`src/rtl/traffic_phase_scheduler.sv`:
```
// Two-direction traffic-light phase sequencer: fixed-duration phases, manual
// advance, pause, and a flashing-yellow night mode entered only from all-red.
module traffic_phase_scheduler #(
    parameter int TICKS_PER_SEC = 10000,
    parameter int T_GREEN       = 25,
    parameter int T_YELLOW      = 3,
    parameter int T_ALLRED      = 2,
    parameter int FLASH_TICKS   = 5000
) (
    input  logic       Sys_CLK,
    input  logic       Sys_RST,
    input  logic       tick_en,
    input  logic       key_next,
    input  logic       pause,
    input  logic       night_mode,
    output logic [2:0] state,
    output logic [6:0] count,
    output logic [3:0] LED,
    output logic       phase_change
);

    localparam int PW = (TICKS_PER_SEC > 1) ? $clog2(TICKS_PER_SEC) : 1;
    localparam int FW = (FLASH_TICKS > 1) ? $clog2(FLASH_TICKS) : 1;

    typedef enum logic [2:0] {
        S_ALLRED_A  = 3'd0,
        S_NS_GREEN  = 3'd1,
        S_NS_YELLOW = 3'd2,
        S_ALLRED_B  = 3'd3,
        S_EW_GREEN  = 3'd4,
        S_EW_YELLOW = 3'd5,
        S_NIGHT     = 3'd6,
        S_ILLEGAL   = 3'd7
    } phase_t;

    phase_t          r_state;
    logic [6:0]      r_count;
    logic [PW-1:0]   r_presc;
    logic            r_flash;
    logic [FW-1:0]   r_fcnt;
    logic            r_pc;

    logic            w_run;
    logic            w_sec;
    logic            w_key;
    logic            w_adv;
    phase_t          w_next;

    function automatic logic [6:0] f_load(input phase_t p);
        case (p)
            S_NS_GREEN, S_EW_GREEN:   f_load = 7'(T_GREEN);
            S_NS_YELLOW, S_EW_YELLOW: f_load = 7'(T_YELLOW);
            S_NIGHT:                  f_load = 7'd0;
            default:                  f_load = 7'(T_ALLRED);
        endcase
    endfunction

    assign w_run = tick_en && !pause;
    assign w_sec = w_run && (r_presc == PW'(TICKS_PER_SEC - 1));
    assign w_key = key_next && !pause &&
                   (r_state inside {S_ALLRED_A, S_NS_GREEN, S_ALLRED_B, S_EW_GREEN});
    // A key on the same cycle as an expiring second still advances only once.
    assign w_adv = w_key || (w_sec && (r_count == 7'd1));

    // Night mode is only honoured when leaving an all-red phase.
    always_comb begin
        w_next = S_ALLRED_A;
        case (r_state)
            S_ALLRED_A:  w_next = night_mode ? S_NIGHT : S_NS_GREEN;
            S_NS_GREEN:  w_next = S_NS_YELLOW;
            S_NS_YELLOW: w_next = S_ALLRED_B;
            S_ALLRED_B:  w_next = night_mode ? S_NIGHT : S_EW_GREEN;
            S_EW_GREEN:  w_next = S_EW_YELLOW;
            default:     w_next = S_ALLRED_A;
        endcase
    end

    always_ff @(posedge Sys_CLK or negedge Sys_RST) begin
        if (!Sys_RST) begin
            r_state <= S_ALLRED_A;
            r_count <= 7'(T_ALLRED);
            r_presc <= '0;
            r_flash <= 1'b0;
            r_fcnt  <= '0;
            r_pc    <= 1'b0;
        end else begin
            r_pc <= 1'b0;
            case (r_state)
                S_ILLEGAL: begin
                    r_state <= S_ALLRED_A;
                    r_count <= 7'(T_ALLRED);
                    r_presc <= '0;
                    r_flash <= 1'b0;
                    r_fcnt  <= '0;
                    r_pc    <= 1'b1;
                end
                S_NIGHT: begin
                    if (!night_mode) begin
                        r_state <= S_ALLRED_A;
                        r_count <= 7'(T_ALLRED);
                        r_presc <= '0;
                        r_flash <= 1'b0;
                        r_fcnt  <= '0;
                        r_pc    <= 1'b1;
                    end else if (w_run) begin
                        if (r_fcnt == FW'(FLASH_TICKS - 1)) begin
                            r_fcnt  <= '0;
                            r_flash <= ~r_flash;
                        end else begin
                            r_fcnt <= r_fcnt + 1'b1;
                        end
                    end
                end
                default: begin
                    if (w_adv) begin
                        r_state <= w_next;
                        r_count <= f_load(w_next);
                        r_presc <= '0;
                        r_pc    <= 1'b1;
                        r_fcnt  <= '0;
                        r_flash <= (w_next == S_NIGHT);
                    end else if (w_run) begin
                        r_presc <= w_sec ? '0 : r_presc + 1'b1;
                        if (w_sec) r_count <= r_count - 7'd1;
                    end
                end
            endcase
        end
    end

    always_comb begin
        LED = 4'b0000;
        case (r_state)
            S_NS_GREEN:  LED = 4'b0001;
            S_NS_YELLOW: LED = 4'b0010;
            S_EW_GREEN:  LED = 4'b0100;
            S_EW_YELLOW: LED = 4'b1000;
            S_NIGHT:     LED = {r_flash, 1'b0, r_flash, 1'b0};
            default:     LED = 4'b0000;
        endcase
    end

    assign state        = r_state;
    assign count        = r_count;
    assign phase_change = r_pc;

endmodule

```
`config.mk`:
```
export PLATFORM = ihp-sg13g2
export DESIGN_NAME = traffic_phase_scheduler
export DESIGN_NICKNAME = d
export VERILOG_FILES = /design/src/rtl/traffic_phase_scheduler.sv
export SDC_FILE = /design/constraint.sdc
export NUM_CORES = 1
export LEC_CHECK = 0
export ABC_AREA = 1
export CORE_ASPECT_RATIO = 0.6
export CORE_MARGIN = 25
export CORE_UTILIZATION = 62
export DETAILED_ROUTE_END_ITERATION = 8
export DONT_BUFFER_PORTS = 1
export HOLD_SLACK_MARGIN = 0.02
export PLACE_DENSITY = 0.77
export SYNTH_ARGS = -nofsm -noshare
export SYNTH_HDL_FRONTEND = slang
export SYNTH_SLANG_ARGS = --single-unit
```
`constraint.sdc`:
```
create_clock -name Sys_CLK -period 1.6 [get_ports Sys_CLK]
set_clock_uncertainty 0.15 [all_clocks]
set_input_delay 0.08 -clock Sys_CLK [delete_from_list [all_inputs] [get_ports Sys_CLK]]
set_output_delay 0.08 -clock Sys_CLK [all_outputs]
set_load 0.02 [all_outputs]
```
`ihp-sg13g2_excerpts/config.mk`:
```
# From ihp-sg13g2/config.mk (excerpt)
# A value set with ?= is a default, which the design's own settings replace.
export DONT_USE_CELLS += \
sg13g2_lgcp_1 \
sg13g2_sighold \
sg13g2_slgcp_1 \
sg13g2_dfrbp_2
export IO_PLACER_V ?= Metal2
export IO_PLACER_H ?= Metal3
export CORE_MARGIN ?= 17.5
export PLACE_DENSITY ?= 0.65
export MIN_ROUTING_LAYER    ?= Metal2
export MAX_ROUTING_LAYER    ?= Metal5
```
`ihp-sg13g2_excerpts/tech.lef`:
```
# From ihp-sg13g2/lef/sg13g2_tech.lef (excerpt)
LAYER Metal2
  TYPE ROUTING ;
  DIRECTION VERTICAL ;
  PITCH 0.48 ;
  WIDTH 0.20 ;
END Metal2
LAYER Metal3
  TYPE ROUTING ;
  DIRECTION HORIZONTAL ;
  PITCH 0.42 ;
  WIDTH 0.20 ;
END Metal3
LAYER Metal4
  TYPE ROUTING ;
  DIRECTION VERTICAL ;
  PITCH 0.48 ;
  WIDTH 0.20 ;
END Metal4
LAYER Metal5
  TYPE ROUTING ;
  DIRECTION HORIZONTAL ;
  PITCH 0.42 ;
  WIDTH 0.20 ;
END Metal5
# From ihp-sg13g2/lef/sg13g2_stdcell.lef (excerpt)
SITE CoreSite
  CLASS CORE ;
  SIZE 0.48 BY 3.78 ;
END CoreSite
```
`ihp-sg13g2_excerpts/setRC.tcl`:
```
# From ihp-sg13g2/setRC.tcl (excerpt)
# kohm/um and pF/um, for estimates until the routed wires are extracted.
set_layer_rc -layer Metal2 -resistance 2.53519E-03 -capacitance 1.69121E-04
set_layer_rc -layer Metal3 -resistance 1.54329E-03 -capacitance 1.82832E-04
set_layer_rc -layer Metal4 -resistance 6.31424E-04 -capacitance 1.66454E-04
set_layer_rc -layer Metal5 -resistance 6.84051E-04 -capacitance 8.57431E-05
set_wire_rc -signal -resistance 2.07259E-03 -capacitance 1.73072E-04
set_wire_rc -clock -resistance 2.48603E-03 -capacitance 1.44812E-04
```
`ihp-sg13g2_excerpts/cells.lib`:
```
/* An excerpt, not the whole library; the values are those that the flow read. It holds, for a
   selection of cell families, the type with the most instances after synthesis (run 1). Some cells
   of the worst setup path after layout (run 1) are included. Delay tables are given for some arcs
   of that path, cut to the rows and columns near its slews and loads. The other tables are samples,
   cut to their first index points. Other cells, attributes and tables are omitted. */
/* ihp-sg13g2/lib/sg13g2_stdcell_typ_1p20V_25C.lib */
library (sg13g2_stdcell_typ_1p20V_25C) {
  delay_model : table_lookup;
  capacitive_load_unit (1,pf);
  leakage_power_unit : "1pW";
  time_unit : "1ns";
  voltage_unit : "1V";
  nom_temperature : 25;
  nom_voltage : 1.2;
  operating_conditions (sg13g2_stdcell_typ_1p20V_25C) {
    process : 1;
    temperature : 25;
    voltage : 1.2;
  }
  lu_table_template (TIMING_DELAY_7x7ds1) {
    variable_1 : input_net_transition;
    variable_2 : total_output_net_capacitance;
  }
  power_lut_template (passive_POWER_7x1ds1) {
    variable_1 : input_transition_time;
  }
  cell (sg13g2_a21oi_1) {
    area : 9.072;
    pin (Y) {
      direction : "output";
      function : "!((A1*A2)+B1)";
      timing () {
        related_pin : "A1";
        timing_sense : negative_unate;
        timing_type : combinational;
        cell_rise (TIMING_DELAY_7x7ds1) {
          index_1 ("0.0186, 0.0966, 0.174");
          index_2 ("0.001, 0.0234");
          values ( \
            "0.0469102, 0.178703", \
            "0.0726478, 0.211162", \
            "0.0867366, 0.238452" \
          );
        }
      }
    }
    pin (A1) {
      direction : "input";
      capacitance : 0.00301392;
    }
    pin (A2) {
      direction : "input";
      capacitance : 0.00304949;
    }
    pin (B1) {
      direction : "input";
      capacitance : 0.00287829;
    }
  }
  cell (sg13g2_buf_2) {
    area : 9.072;
    pin (X) {
      direction : "output";
      function : "A";
      timing () {
        related_pin : "A";
        timing_sense : positive_unate;
        timing_type : combinational;
        cell_rise (TIMING_DELAY_7x7ds1) {
          index_1 ("0.0966, 0.174");
          index_2 ("0.001, 0.0468");
          values ( \
            "0.0935084, 0.164723", \
            "0.117733, 0.190429" \
          );
        }
      }
    }
    pin (A) {
      direction : "input";
      capacitance : 0.00261926;
    }
  }
  cell (sg13g2_dfrbpq_1) {
    area : 48.9888;
    cell_leakage_power : 510.516;
    pin (Q) {
      direction : "output";
      function : "IQ";
      timing () {
        related_pin : "CLK";
        timing_sense : non_unate;
        timing_type : rising_edge;
        cell_fall (TIMING_DELAY_7x7ds1) {
          index_1 ("0.0186, 0.0966");
          index_2 ("0.001, 0.0234, 0.039");
          values ( \
            "0.154285, 0.209118, 0.243731", \
            "0.191894, 0.246853, 0.281603" \
          );
        }
      }
    }
    pin (CLK) {
      direction : "input";
      capacitance : 0.00276968;
      internal_power () {
        rise_power (passive_POWER_7x1ds1) {
          index_1 ("0.0186, 0.0966, 0.174");
          values ( \
            "0.0110468, 0.0106605, 0.0106869" \
          );
        }
      }
    }
    pin (D) {
      direction : "input";
      capacitance : 0.00141962;
    }
    pin (RESET_B) {
      direction : "input";
      capacitance : 0.00508666;
    }
    ff (IQ,IQN) {
      clear : "RESET_B'";
      clocked_on : "CLK";
      next_state : "D";
    }
  }
  cell (sg13g2_inv_1) {
    area : 5.4432;
    cell_leakage_power : 63.0032;
    pin (Y) {
      direction : "output";
      function : "!(A)";
    }
    pin (A) {
      direction : "input";
      capacitance : 0.00286745;
    }
  }
  cell (sg13g2_nand2_1) {
    area : 7.2576;
    cell_leakage_power : 81.2456;
    pin (Y) {
      direction : "output";
      function : "!(A*B)";
    }
    pin (A) {
      direction : "input";
      capacitance : 0.00288593;
    }
    pin (B) {
      direction : "input";
      capacitance : 0.00297812;
    }
  }
  cell (sg13g2_nand2_2) {
    area : 10.8864;
    pin (Y) {
      direction : "output";
      function : "!(A*B)";
      timing () {
        related_pin : "A";
        timing_sense : negative_unate;
        timing_type : combinational;
        cell_rise (TIMING_DELAY_7x7ds1) {
          index_1 ("0.0186, 0.0966");
          index_2 ("0.001, 0.0468, 0.078");
          values ( \
            "0.0204448, 0.0866931, 0.130066", \
            "0.0389719, 0.129352, 0.17423" \
          );
        }
      }
    }
    pin (A) {
      direction : "input";
      capacitance : 0.00559162;
    }
    pin (B) {
      direction : "input";
      capacitance : 0.00571313;
    }
  }
  cell (sg13g2_nand3_1) {
    area : 9.072;
    pin (Y) {
      direction : "output";
      function : "!(A*B*C)";
      timing () {
        related_pin : "A";
        timing_sense : negative_unate;
        timing_type : combinational;
        cell_rise (TIMING_DELAY_7x7ds1) {
          index_1 ("0.0186, 0.0966, 0.174");
          index_2 ("0.001, 0.0234");
          values ( \
            "0.0256186, 0.0893872", \
            "0.0492942, 0.132368", \
            "0.0610425, 0.166523" \
          );
        }
      }
    }
    pin (A) {
      direction : "input";
      capacitance : 0.00287977;
    }
    pin (B) {
      direction : "input";
      capacitance : 0.00300949;
    }
    pin (C) {
      direction : "input";
      capacitance : 0.00297917;
    }
  }
  cell (sg13g2_nor2_1) {
    area : 7.2576;
    cell_leakage_power : 82.9235;
    pin (Y) {
      direction : "output";
      function : "!(A+B)";
    }
    pin (A) {
      direction : "input";
      capacitance : 0.00304068;
    }
    pin (B) {
      direction : "input";
      capacitance : 0.00291906;
    }
  }
  cell (sg13g2_nor2_2) {
    area : 10.8864;
    pin (Y) {
      direction : "output";
      function : "!(A+B)";
      timing () {
        related_pin : "B";
        timing_sense : negative_unate;
        timing_type : combinational;
        cell_rise (TIMING_DELAY_7x7ds1) {
          index_1 ("0.0186, 0.0966, 0.174");
          index_2 ("0.001, 0.0234");
          values ( \
            "0.0310609, 0.0993172", \
            "0.0515849, 0.133242", \
            "0.062146, 0.161613" \
          );
        }
      }
    }
    pin (A) {
      direction : "input";
      capacitance : 0.00580332;
    }
    pin (B) {
      direction : "input";
      capacitance : 0.00560432;
    }
  }
  cell (sg13g2_o21ai_1) {
    area : 9.072;
    cell_leakage_power : 126.64;
    pin (Y) {
      direction : "output";
      function : "!((A1+A2)*B1)";
    }
    pin (A1) {
      direction : "input";
      capacitance : 0.00337155;
    }
    pin (A2) {
      direction : "input";
      capacitance : 0.0033406;
    }
    pin (B1) {
      direction : "input";
      capacitance : 0.00320963;
    }
  }
}
```
Use of the excerpt's cells after synthesis (run 1).
Instances and area: inv_1 (number 44, total area 239.5 sq um); nand2_1 (number 42, total area 304.8 sq um); dfrbpq_1 (number 39, total area 1910.6 sq um); nor2_1 (number 36, total area 261.3 sq um); o21ai_1 (number 30, total area 272.2 sq um); a21oi_1 (number 21, total area 190.5 sq um); nand3_1 (number 19, total area 172.4 sq um); nand2_2 (number 6, total area 65.3 sq um); nor2_2 (number 3, total area 32.7 sq um); buf_2 (number 1, total area 9.1 sq um); types not in the excerpt (17) (number 54, total area 593.2 sq um); total (number 295, total area 4051.5 sq um).

Slew, load and delay along the final worst setup path (run 1). Extracted parasitics: loads include the wires, and delays are computed at the effective capacitance, not at the whole load.

Path type: register -> register. Launch clock arrival: 0.2237 ns.

Arcs: dfrbpq_1 (timing arc CLK->Q, transitions rise->fall, wire delay to the input 0.0000 ns, input slew 0.0376 ns, fanout 4, load 0.0201 pF, arc delay 0.2101 ns); nand2b_1 (timing arc A_N->Y, transitions fall->fall, wire delay to the input 0.0004 ns, input slew 0.0696 ns, fanout 1, load 0.0110 pF, arc delay 0.1266 ns); nor2_2 (timing arc B->Y, transitions fall->rise, wire delay to the input 0.0002 ns, input slew 0.0762 ns, fanout 1, load 0.0112 pF, arc delay 0.0818 ns); nor2b_2 (timing arc B_N->Y, transitions rise->rise, wire delay to the input 0.0003 ns, input slew 0.0702 ns, fanout 2, load 0.0084 pF, arc delay 0.1254 ns); nand3_1 (timing arc C->Y, transitions rise->fall, wire delay to the input 0.0001 ns, input slew 0.0557 ns, fanout 2, load 0.0079 pF, arc delay 0.1119 ns); nand3_1 (timing arc A->Y, transitions fall->rise, wire delay to the input 0.0000 ns, input slew 0.0913 ns, fanout 4, load 0.0185 pF, arc delay 0.1113 ns); buf_2 (timing arc A->X, transitions rise->rise, wire delay to the input 0.0002 ns, input slew 0.1010 ns, fanout 2, load 0.0115 pF, arc delay 0.1112 ns); nand2b_2 (timing arc B->Y, transitions rise->fall, wire delay to the input 0.0002 ns, input slew 0.0372 ns, fanout 2, load 0.0107 pF, arc delay 0.0550 ns); nand2_2 (timing arc A->Y, transitions fall->rise, wire delay to the input 0.0001 ns, input slew 0.0462 ns, fanout 7, load 0.0436 pF, arc delay 0.0959 ns); buf_8 (timing arc A->X, transitions rise->rise, wire delay to the input 0.0006 ns, input slew 0.1127 ns, fanout 6, load 0.0260 pF, arc delay 0.1087 ns); nand3_1 (timing arc A->Y, transitions rise->fall, wire delay to the input 0.0005 ns, input slew 0.0301 ns, fanout 2, load 0.0068 pF, arc delay 0.0835 ns); a21oi_1 (timing arc A1->Y, transitions fall->rise, wire delay to the input 0.0000 ns, input slew 0.0828 ns, fanout 1, load 0.0027 pF, arc delay 0.0787 ns).

Arrival: 1.5264 ns. Data required time: 1.5534 ns. Setup slack: 0.0271 ns.

==> results by group, run 1 <==
Outcome
  • Status: completed

Die
  • Die footprint: 17380 um2
  • Std cell rows: 16
  • # IOs: 21
  • DIE WIDTH: 154.4 um
  • Die Ht: 112.6 um
  • Core ar.: between 6000 and 7000 um2
  • Tapcells: 0
  • Initial Util: 64.61%

Setup path
  • CP cell instances: nand2b_1 > nor2_2 > nor2b_2 > nand3_1 > nand3_1 > buf_2 > nand2b_2 > nand2_2 > buf_8 > nand3_1 > a21oi_1
  • Type of origin of the critical path: register
  • Crit path max fanout: 7
  • CP arrival: 1.53 ns
  • Most used cell, CP: nand3_1
  • Critical setup path kind: reg2reg
  • Crit path buf inv count: 2
  • CP Launch Point: r_presc[4]$_DFFE_PN0P_
  • Worst Reg2Reg Path Length in Cells: 11
  • Setup crit end: r_fcnt[5]$_DFFE_PN0P_
  • Crit end category: register
  • Critical path required time: 1.55 ns
  • Critical path's largest stage delay: 0.21 ns
  • Cell family with most CP delay: simple AND/OR/NAND/NOR gates
  • Reg-to-reg critical path endpoint: r_fcnt[5]$_DFFE_PN0P_
  • RR Startpoint: r_presc[4]$_DFFE_PN0P_
  • Slowest-stage cell, CP: dfrbpq_1
  • WP depth: 11
  • R2R setup slack: 0.03 ns

Global route
  • Initial antenna violation count: 0
  • Largest net degree at the start of global routing: 40
  • First-pass GRT wire length: 12000 um
  • Vias in the first global route: 2148
  • GRT Residual Overflow: 0
  • All-Layer GR Usage: under 10%

Synthesis
  • Synth Register Bits: 39
  • Post-synthesis sequential area ratio: between 40% and 50%
  • Syn_nets: 301
  • Synth unique cells: 27
  • Synth Cell Area: around 4100 um2
  • Cell count after synthesis: between 200 and 300
  • Ys Warns: 1
  • Syn Area/Cell: 13.73 um2

STA
  • RSZ-0062 raised after global routing: true
  • Hold Fails Final Rpt: 0
  • Crit share post-route: 98.31%
  • Fmax: roughly 640 MHz
  • Max-slew violation count: 0
  • Pins over their fanout limit: 0
  • Crit path time final: 1.573 ns
  • Least-Margin Pin Slew: 0.2610 ns
  • Worst slew margin: about 90%
  • WHS: approximately 0.088 ns
  • # setup viols final: 0

Run
  • Max-cap violations: 0

Detailed routing
  • DR vias: between 2000 and 2500
  • Final wirelength: between 7000 and 8000 um
  • DRT iter0 DRCs: 171
  • Post-route ant nets: 0
  • Via/cell ratio: 5.955
  • First-pass detailed-route iteration total: 4
  • # DRC: 0
  • DR WL/cell: 21.96 um

Clock network
  • Clock tree buffer depth: 2
  • CTS sink count: 39
  • Clock Tree Root: buf_4
  • Register clock-pin slew on the reported worst setup and hold paths: 0.04 ns
  • CTS Buf Count: 9
  • CTS tree: built
  • Worst skew pair latency: 0.23 ns
  • # H-tree levels: 3

Cells and area
  • Flip-flop and latch area: about 1900 um2
  • Commonest non-fill, non-tap cell in the layout: buf_1
  • Multi-input logic area: 1818 um2
  • Nets: 365
  • Layout cell share with drive strength beyond 1: 15.64%
  • Most frequent cells in the layout: 46 x buf_1, 44 x inv_1, 39 x nand2_1, 33 x nor2_1, 32 x dfrbpq_1
  • Number of fill cells: 298
  • Area grow syn2layout: 15.27%
  • Number of diodes: 0
  • Cell area after layout: 4670 um2

Power
  • Leakage: 122.2 nW
  • P per Cell Area: 685.7 nW/um2
  • VDD IR max: about 13 mV
  • Design Power: 0.003202 W

Placement
  • GPL Wtd Cong: 0.5133
  • I/O Buffers: 0
  • Post-detail-place hpwl: ~5400 um
  • Placement Cell Area: ~4200 um2

Min path
  • Worst min path class: in2reg
## where the power goes
group          switching (W)  internal (W)  total [W]
clock network       0.000217      0.000208   0.000425
registers          0.0000741       0.00157    0.00164
logic               0.000750      0.000389    0.00114
## final cells by class
type / instances / area share [%]
timing repair buffer: 58 / 10.72
multi-input combinational: 200 / 38.93
clock inverter: 1 / 0.1166
sequential: 39 / 41.18
inverter: 51 / 6.255
clock buffer: 9 / 2.797
## worst reg2reg max path: stages, from the launching register on
cell      delay [ns]
dfrbpq_1        0.21
nand2b_1        0.13
nor2_2          0.08
nor2b_2         0.13
nand3_1         0.11
nand3_1         0.11
buf_2           0.11
nand2b_2        0.06
nand2_2         0.10
buf_8           0.11
nand3_1         0.08
a21oi_1         0.08
## sequential cells by signal, summed over array words and instances, names as in the netlist
signal and cells:
count 7, r_flash 1, phase_change 1, state 3, r_presc 14, r_fcnt 13
## cells in the mapped netlist (all sizes together)
library cell	n	area (um2)
a21oi	21	190.5
nor3	15	165.1
buf	5	68.95
xnor2	4	58.06
a21o	1	12.70
nand2b	5	50.80
nor2	39	293.9
nand3	19	172.4
inv	51	290.3
nand4	5	54.43
nor4	2	21.77
dfrbpq	39	1911
a22oi	2	21.70
nor2b	7	70.76
nand2	48	370.1
o21ai	30	272.2
xor2	1	14.52
nand3b	1	12.70
## repair_timing
item	in CTS	in global routing
gates resized for setup	0	18
setup buffers	0	20
endpoints found under the hold margin	45	0
setup endpoints to repair	0	33
hold buffers	4	0
## kinds of logic after synthesis
logic type	count (synthesis)	share of synthesized area (%)
AO/OA/AOI/OAI	54	12.27
XOR/XNOR	5	1.791
buffers and inverters	56	8.867
flip-flops	39	47.16
AND/OR/NAND/NOR	141	29.92
## stage by stage
stage	worst slack [ns]	setup TNS, ns	std cells	utilization [%]
floorplan	0.1900	0	295	-
global placement	0.05881	0	318	67.33
detailed placement	0.01994	0	318	67.33
CTS	0.002075	0	332	70.54
global route	-0.1179	-2.545	358	74.48
finish	0.02706	0	358	74.48
## per-layer routing
| metal | GRT usage, % | wire, um | up-vias |
|---|---|---|---|
| Metal3 | 12.20 | 4087 | 48 |
| Metal2 | 12.41 | 3491 | 977 |
| Metal1 | - | - | 1107 |
| Metal5 | 0 | 0 | - |
| Metal4 | 0 | 281 | 0 |
## worst min-delay path by stage
stage / startpoint / to / slack [ns] / cells after the start
after floorplan: Sys_RST / count[0]$_DFFE_PN0P_ / 0.03 / 0
after global placement: Sys_RST / r_fcnt[8]$_DFFE_PN0P_ / 0.05 / 0
after detailed placement: Sys_RST / r_fcnt[8]$_DFFE_PN0P_ / 0.05 / 0
after CTS: key_next / count[0]$_DFFE_PN0P_ / 0.09 / 6
after global routing: key_next / count[0]$_DFFE_PN0P_ / 0.09 / 6
final: pause / r_fcnt[0]$_DFFE_PN0P_ / 0.09 / 5
Power figures use the tool's default switching activity.
==> run 2: changes to the inputs <==
CORE_ASPECT_RATIO = default   (was 0.6)
RECOVER_POWER = 25   (was default)
==> results by group, run 2 (same netlist as run 1, synthesis figures left out) <==
Outcome
  • Status: finished, violations left
  • Violated checks: setup timing

Clock network
  • Clock tree buffer depth: 2 (unchanged)
  • # H-tree levels: 3 (unchanged)
  • Worst skew pair latency: 0.22 ns (about the same)
  • Register clock-pin slew on the reported worst setup and hold paths: 0.04 ns (about the same)
  • CTS sink count: 39 (unchanged)
  • CTS tree: built
  • Clock Tree Root: buf_4
  • CTS Buf Count: 9 (unchanged)

Detailed routing
  • DR WL/cell: 21.70 um (-1.2%)
  • Final wirelength: 7703 um (-2.0%)
  • WL Metal3: 3284 um (-20%)
  • Via/cell ratio: 6.008 (+0.89%)
  • Metal2 wire length: 4163 um (+19%)
  • # DRC: 0 (unchanged)
  • Metal4 Wirelength: 255 um (-9.3%)
  • Post-route ant nets: 0 (unchanged)
  • First-pass detailed-route iteration total: 4 (unchanged)
  • DRT iter0 DRCs: 161 (-5.8%)
  • DR vias: 2133 (+0.047%)

Placement
  • GPL Wtd Cong: 0.5021 (-2.2%)
  • Placement Cell Area: 4189 um2 (-0.77%)
  • Post-detail-place hpwl: 5336 um (-1.7%)
  • I/O Buffers: 0 (unchanged)
  • Pre-CTS setup slack: 0.04230 ns (+0.02236 ns)
  • Placed Cells: 318 (unchanged)

STA
  • # setup viols final: 5 (+5)
  • Fmax: 616.0 MHz (-3.1%)
  • Crit path time final: 1.623 ns (+0.05049 ns)
  • Worst slew margin: 89.41% (-0.18 points)
  • Least-Margin Pin Slew: 0.2655 ns (+0.004505 ns)
  • Hold Fails Final Rpt: 0 (unchanged)
  • Crit share post-route: 101.5% (+3.2 points)
  • Post-route setup slack: -0.02343 ns (-0.05049 ns)
  • Max-slew violation count: 0 (unchanged)
  • WHS: 0.08538 ns (-0.002932 ns)
  • Pins over their fanout limit: 0 (unchanged)

Cells and area
  • Largest Register: r_presc
  • Nets: 362 (-0.82%)
  • Cell area after layout: 4616 um2 (-1.2%)
  • Post-layout util: 76.17% (+1.7 points)
  • Layout cell share with drive strength beyond 1: 13.52% (-2.1 points)
  • Most frequent cells in the layout: 45 x inv_1, 44 x buf_1, 38 x nand2_1, 36 x dfrbpq_1, 35 x nor2_1
  • Final Non-Filler Cells: 355 (-0.84%)
  • Area grow syn2layout: 13.93%
  • Largest register FFs: 14 (unchanged)
  • Number of fill cells: 282 (-5.4%)
  • Commonest non-fill, non-tap cell in the layout: inv_1
  • Number of diodes: 0 (unchanged)

Die
  • Die Ht: 130.8 um (+16%)
  • DIE WIDTH: 130.8 um (-15%)
  • Std cell rows: 20 (+4)
  • # IOs: 21 (unchanged)
  • Core ar.: 6060 um2 (-3.4%)
  • Initial Util: 66.86% (+2.2 points)
  • Die footprint: 17120 um2 (-1.5%)
  • Tapcells: 0 (unchanged)

Min path
  • Worst min path class: in2reg

Power
  • P per Cell Area: 694.1 nW/um2 (+1.2%)
  • VDD IR max: 8.879 mV (-33%)
  • Leakage: 111.2 nW (-9.0%)

Global route
  • Largest net degree at the start of global routing: 40 (unchanged)
  • First-pass GRT wire length: 11620 um (-3.1%)
  • Initial antenna violation count: 0 (unchanged)
  • GRT Residual Overflow: 0 (unchanged)
  • All-Layer GR Usage: 5.823% (-0.34 points)
  • Vias in the first global route: 2024 (-5.8%)

Setup path
  • Slowest-stage cell, CP: dfrbpq_1
  • CP cell instances: inv_1 > nand2_1 > nor3_1 > nand3_1 > nand3_1 > buf_2 > a21oi_1 > nor2_2 > buf_1 > buf_1 > nor3_1
  • Critical path required time: 1.55 ns (about the same)
  • Type of origin of the critical path: register
  • Critical path's largest stage delay: 0.18 ns (-0.03 ns)
  • Crit path max fanout: 6 (-1)
  • CP arrival: 1.58 ns (+0.05 ns)
  • Crit end category: register
  • Critical setup path kind: reg2reg

Run
  • Max-cap violations: 0 (unchanged)
-- run 2: changes by cell type in the layout (fill, tap and decap cells not counted), moves of 2 or more --
| cell | delta |
|---|---|
| nor2_1 | +2 |
| nor2_2 | -2 |
| dfrbpq_1 | +4 |
| nor3_1 | +2 |
| dfrbpq_2 | -4 |
| buf_1 | -2 |
| nor3_2 | -2 |
-- run 2: layout make-up --
cell class | count | area [um2] | share of cell area (%)
clock buffers | 9 | 130.6 | 2.830
inverters | 51 | 290.3 | 6.289
clock inverters | 1 | 5.443 | 0.1179
multi-input cells | 200 | 1805 | 39.11
repair buffers | 55 | 468.1 | 10.14
flip-flops and latches | 39 | 1916 | 41.51
-- run 2: where the power goes --
part | internal [W] | switching [W]
clock | 0.000208 | 0.000215
combinational | 0.000386 | 0.000748
sequential | 0.00156 | 0.0000844
-- run 2: per-stage QoR --
step | total power [W] | setup TNS [ns]
6_report | 0.003204 | -0.08839
5_1_grt | 0.003385 | -2.246
4_1_cts | 0.003065 | 0
3_5_place_dp | 0.002626 | 0
3_3_place_gp | 0.002598 | 0
2_1_floorplan | 0.002378 | 0
-- run 2: repair_timing --
action	CTS	global route
setup endpoints to repair	0	29
gates resized for setup	0	17
setup buffers	0	17
endpoints found under the hold margin	44	0
hold buffers	4	0
-- run 2: metal layers --
| metal | vias up | global-route usage [%] | share of wire, % |
|---|---|---|---|
| Metal4 | 0 | 0 | 3.3 |
| Metal5 | - | 0 | 0 |
| Metal2 | 973 | 14.84 | 54 |
| Metal3 | 55 | 9.089 | 43 |
| Metal1 | 1105 | - | - |
-- run 2: path summary, 6_finish.rpt --
kind,start,end,slack [ns],cells after the start
max in group asynchronous,Sys_RST,r_fcnt[6]$_DFFE_PN0P_,0.40,4
worst max register to register,count[6]$_DFFE_PN0P_,r_presc[4]$_DFFE_PN0P_,-0.02,11
worst min-delay path,pause,r_fcnt[0]$_DFFE_PN0P_,0.09,5
worst max-delay path,count[6]$_DFFE_PN0P_,r_presc[4]$_DFFE_PN0P_,-0.02,11
worst min register to register,r_fcnt[3]$_DFFE_PN0P_,r_fcnt[3]$_DFFE_PN0P_,0.14,2
min in group asynchronous,Sys_RST,r_presc[5]$_DFFE_PN0P_,0.36,2
-- run 2: critical path, delay by kind of cell, from the launching register on --
| kind | cells | cell delay (ns) |
|---|---|---|
| buffers and inverters | 4 | 0.41 |
| and+or+nand+nor | 6 | 0.71 |
| AOI/OAI and AO/OA | 1 | 0.04 |
| DFF | 1 | 0.18 |
==> run 3: changes to the inputs <==
CORE_UTILIZATION = 56   (was 62)
PLACE_DENSITY = 0.73   (was 0.77)
clock period = 1.45 ns   (was 1.6 ns; I/O delays follow)
==> results by group, run 3 (same netlist as run 1, synthesis figures left out) <==
Placement
  • Post-detail-place hpwl: 5225 um (-2.1%)
  • Placed Cells: 343 (+7.9%)
  • I/O Buffers: 0 (unchanged)
  • GPL Wtd Cong: 0.4936 (-1.7%)
  • Placement Cell Area: 4373 um2 (+4.4%)

STA
  • Crit path time final: 1.512 ns (-0.1117 ns)
  • Post-route setup slack: -0.06172 ns (-0.03829 ns)
  • Fmax: 661.5 MHz (+7.4%)
  • Max-slew violation count: 0 (unchanged)
  • Worst slew margin: 78.53% (-11 points)
  • Crit share post-route: 104.3% (+2.8 points)
  • Sum Neg Setup Slack: -0.9386 ns (-0.8502 ns)
  • Least-Margin Pin Slew: 0.5382 ns (+0.2728 ns)
  • Pins over their fanout limit: 1 (+1)
  • RSZ-0062 raised after global routing: true
  • # setup viols final: 28 (+23)
  • Hold Fails Final Rpt: 0 (unchanged)

Die
  • Std cell rows: 22 (+10%)
  • Die footprint: 18240 um2 (+6.6%)
  • Die Ht: 135.1 um (+3.2%)
  • Initial Util: 57.67% (-9.2 points)
  • Core ar.: 7025 um2 (+16%)
  • Tapcells: 0 (unchanged)
  • # IOs: 21 (unchanged)
  • DIE WIDTH: 135.1 um (+3.2%)

Clock network
  • CTS Buf Count: 9 (unchanged)
  • # H-tree levels: 3 (unchanged)
  • Register clock-pin slew on the reported worst setup and hold paths: 0.05 ns (about the same)
  • Clock tree buffer depth: 2 (unchanged)
  • CTS sink count: 39 (unchanged)
  • Clock Tree Root: buf_4
  • CTS tree: built
  • Worst skew pair latency: 0.23 ns (about the same)

Detailed routing
  • # DRC: 0 (unchanged)
  • DRT iter0 DRCs: 144 (-11%)
  • Post-route ant nets: 0 (unchanged)
  • Final wirelength: 7529 um (-2.3%)
  • First-pass detailed-route iteration total: 4 (unchanged)
  • DR WL/cell: 19.87 um (-8.4%)
  • DR vias: 2172 (+1.8%)
  • Via/cell ratio: 5.731 (-4.6%)

Global route
  • All-Layer GR Usage: 5.707% (-0.12 points)
  • Grt Metal4 use: 0.1542% (+0.15 points)
  • Metal2 Track Usage GR: 14.22% (-0.62 points)
  • Vias in the first global route: 2139 (+5.7%)
  • Metal3 Resource Use GR: 9.062% (-0.027 points)
  • Largest net degree at the start of global routing: 40 (unchanged)
  • GRT Residual Overflow: 0 (unchanged)
  • First-pass GRT wire length: 11650 um (+0.25%)
  • Top Usage Layer GRT: Metal2
  • Initial antenna violation count: 0 (unchanged)

Min path
  • Worst min path class: in2reg

Setup path
  • Crit path max fanout: 6 (unchanged)
  • CP cell instances: nand2_2 > nor3_2 > buf_2 > nand3_1 > nand3_1 > nand2_2 > nand2_2 > buf_2 > nand2_2 > nand2_2 > nand2_1 > nor2b_1
  • Critical setup path kind: reg2reg
  • Critical path required time: 1.40 ns (-0.15 ns)
  • Type of origin of the critical path: register
  • Crit end category: register
  • Critical path's largest stage delay: 0.20 ns (+0.02 ns)
  • Most used cell, CP: nand2_2
  • Slowest-stage cell, CP: dfrbpq_2
  • CP arrival: 1.47 ns (-0.11 ns)

Cells and area
  • Number of fill cells: 340 (+21%)
  • Number of diodes: 0 (unchanged)
  • Layout cell share with drive strength beyond 1: 26.12% (+13 points)
  • Final Non-Filler Cells: 379 (+6.8%)
  • Largest Register: r_presc
  • Cell area after layout: 5048 um2 (+9.4%)
  • Area grow syn2layout: 24.59%
  • Nets: 386 (+6.6%)
  • Largest register FFs: 14 (unchanged)
  • Most frequent cells in the layout: 61 x buf_1, 36 x inv_1, 31 x nand2_1, 31 x dfrbpq_1, 30 x o21ai_1
  • Commonest non-fill, non-tap cell in the layout: buf_1

Outcome
  • Violated checks: fanout limit, setup timing
  • Status: finished, violations left

Power
  • VDD IR max: 8.035 mV (-9.5%)
  • P per Cell Area: 751.2 nW/um2 (+8.2%)
  • Leakage: 150.7 nW (+36%)

Run
  • Max-cap violations: 0 (unchanged)
run 3: worst paths after layout:
kind                            slack (ns)  depth (start not counted)                    from                 endpoint
worst min-delay path                  0.10                          4                 tick_en    r_fcnt[0]$_DFFE_PN0P_
worst max register to register       -0.06                         12  r_presc[1]$_DFFE_PN0P_  r_presc[13]$_DFFE_PN0P_
max in group asynchronous             0.38                          2                 Sys_RST   r_fcnt[11]$_DFFE_PN0P_
worst max-delay path                 -0.06                         12  r_presc[1]$_DFFE_PN0P_  r_presc[13]$_DFFE_PN0P_
min in group asynchronous             0.74                          2                 Sys_RST     state[2]$_DFFE_PN0P_
worst min register to register        0.14                          2   r_fcnt[3]$_DFFE_PN0P_    r_fcnt[3]$_DFFE_PN0P_
run 3: timing repair:
item / in CTS / in global routing
endpoints found under the setup margin: 35 / 39
endpoints found under the hold margin: 43 / 39
gates resized for setup: 12 / 59
setup buffers: 12 / 11
pin swaps: 12 / 22
hold buffers: 2 / 2
run 3: per-layer routing:
metal	wire [um]	share of wire (%)	vias to the layer above
Metal3	3209	43	37
Metal4	216	2.9	0
Metal2	4103	54	986
Metal1	-	-	1149
Metal5	0	0	-
run 3: cell type report:
| class | instances | area, um2 | area share (%) |
|---|---|---|---|
| Inverter | 51 | 313.9 | 6.219 |
| Sequential cell | 39 | 1925 | 38.14 |
| Multi-Input combinational cell | 200 | 1952 | 38.68 |
| Clock buffer | 9 | 130.6 | 2.588 |
| Clock inverter | 1 | 5.443 | 0.1078 |
| Timing Repair Buffer | 79 | 720.3 | 14.27 |
run 3: where the power goes:
part           internal [W]  switching (W)
clock network      0.000229       0.000237
logic              0.000604       0.000906
registers           0.00173      0.0000809
total               0.00257        0.00122
run 3: per-stage QoR:
step / utilization (%) / setup slack (ns) / power, W / hold slack [ns]
2_1_floorplan: - / 0.04000 / 0.002624 / 0.01951
3_3_place_gp: 62.24 / -0.02645 / 0.002934 / 0.03732
3_5_place_dp: 62.24 / -0.08832 / 0.002946 / 0.03989
4_1_cts: 66.40 / 0.0002832 / 0.003489 / -0.1937
5_1_grt: 71.85 / -0.1778 / 0.004019 / 0.09586
6_report: 71.85 / -0.06172 / 0.003792 / 0.1017
run 3: worst max-delay path, delay by kind of cell, from the launching register on:
kind | cells | cell delay, ns
DFF | 1 | 0.20
buffers and inverters | 2 | 0.24
and+or+nand+nor | 10 | 0.79
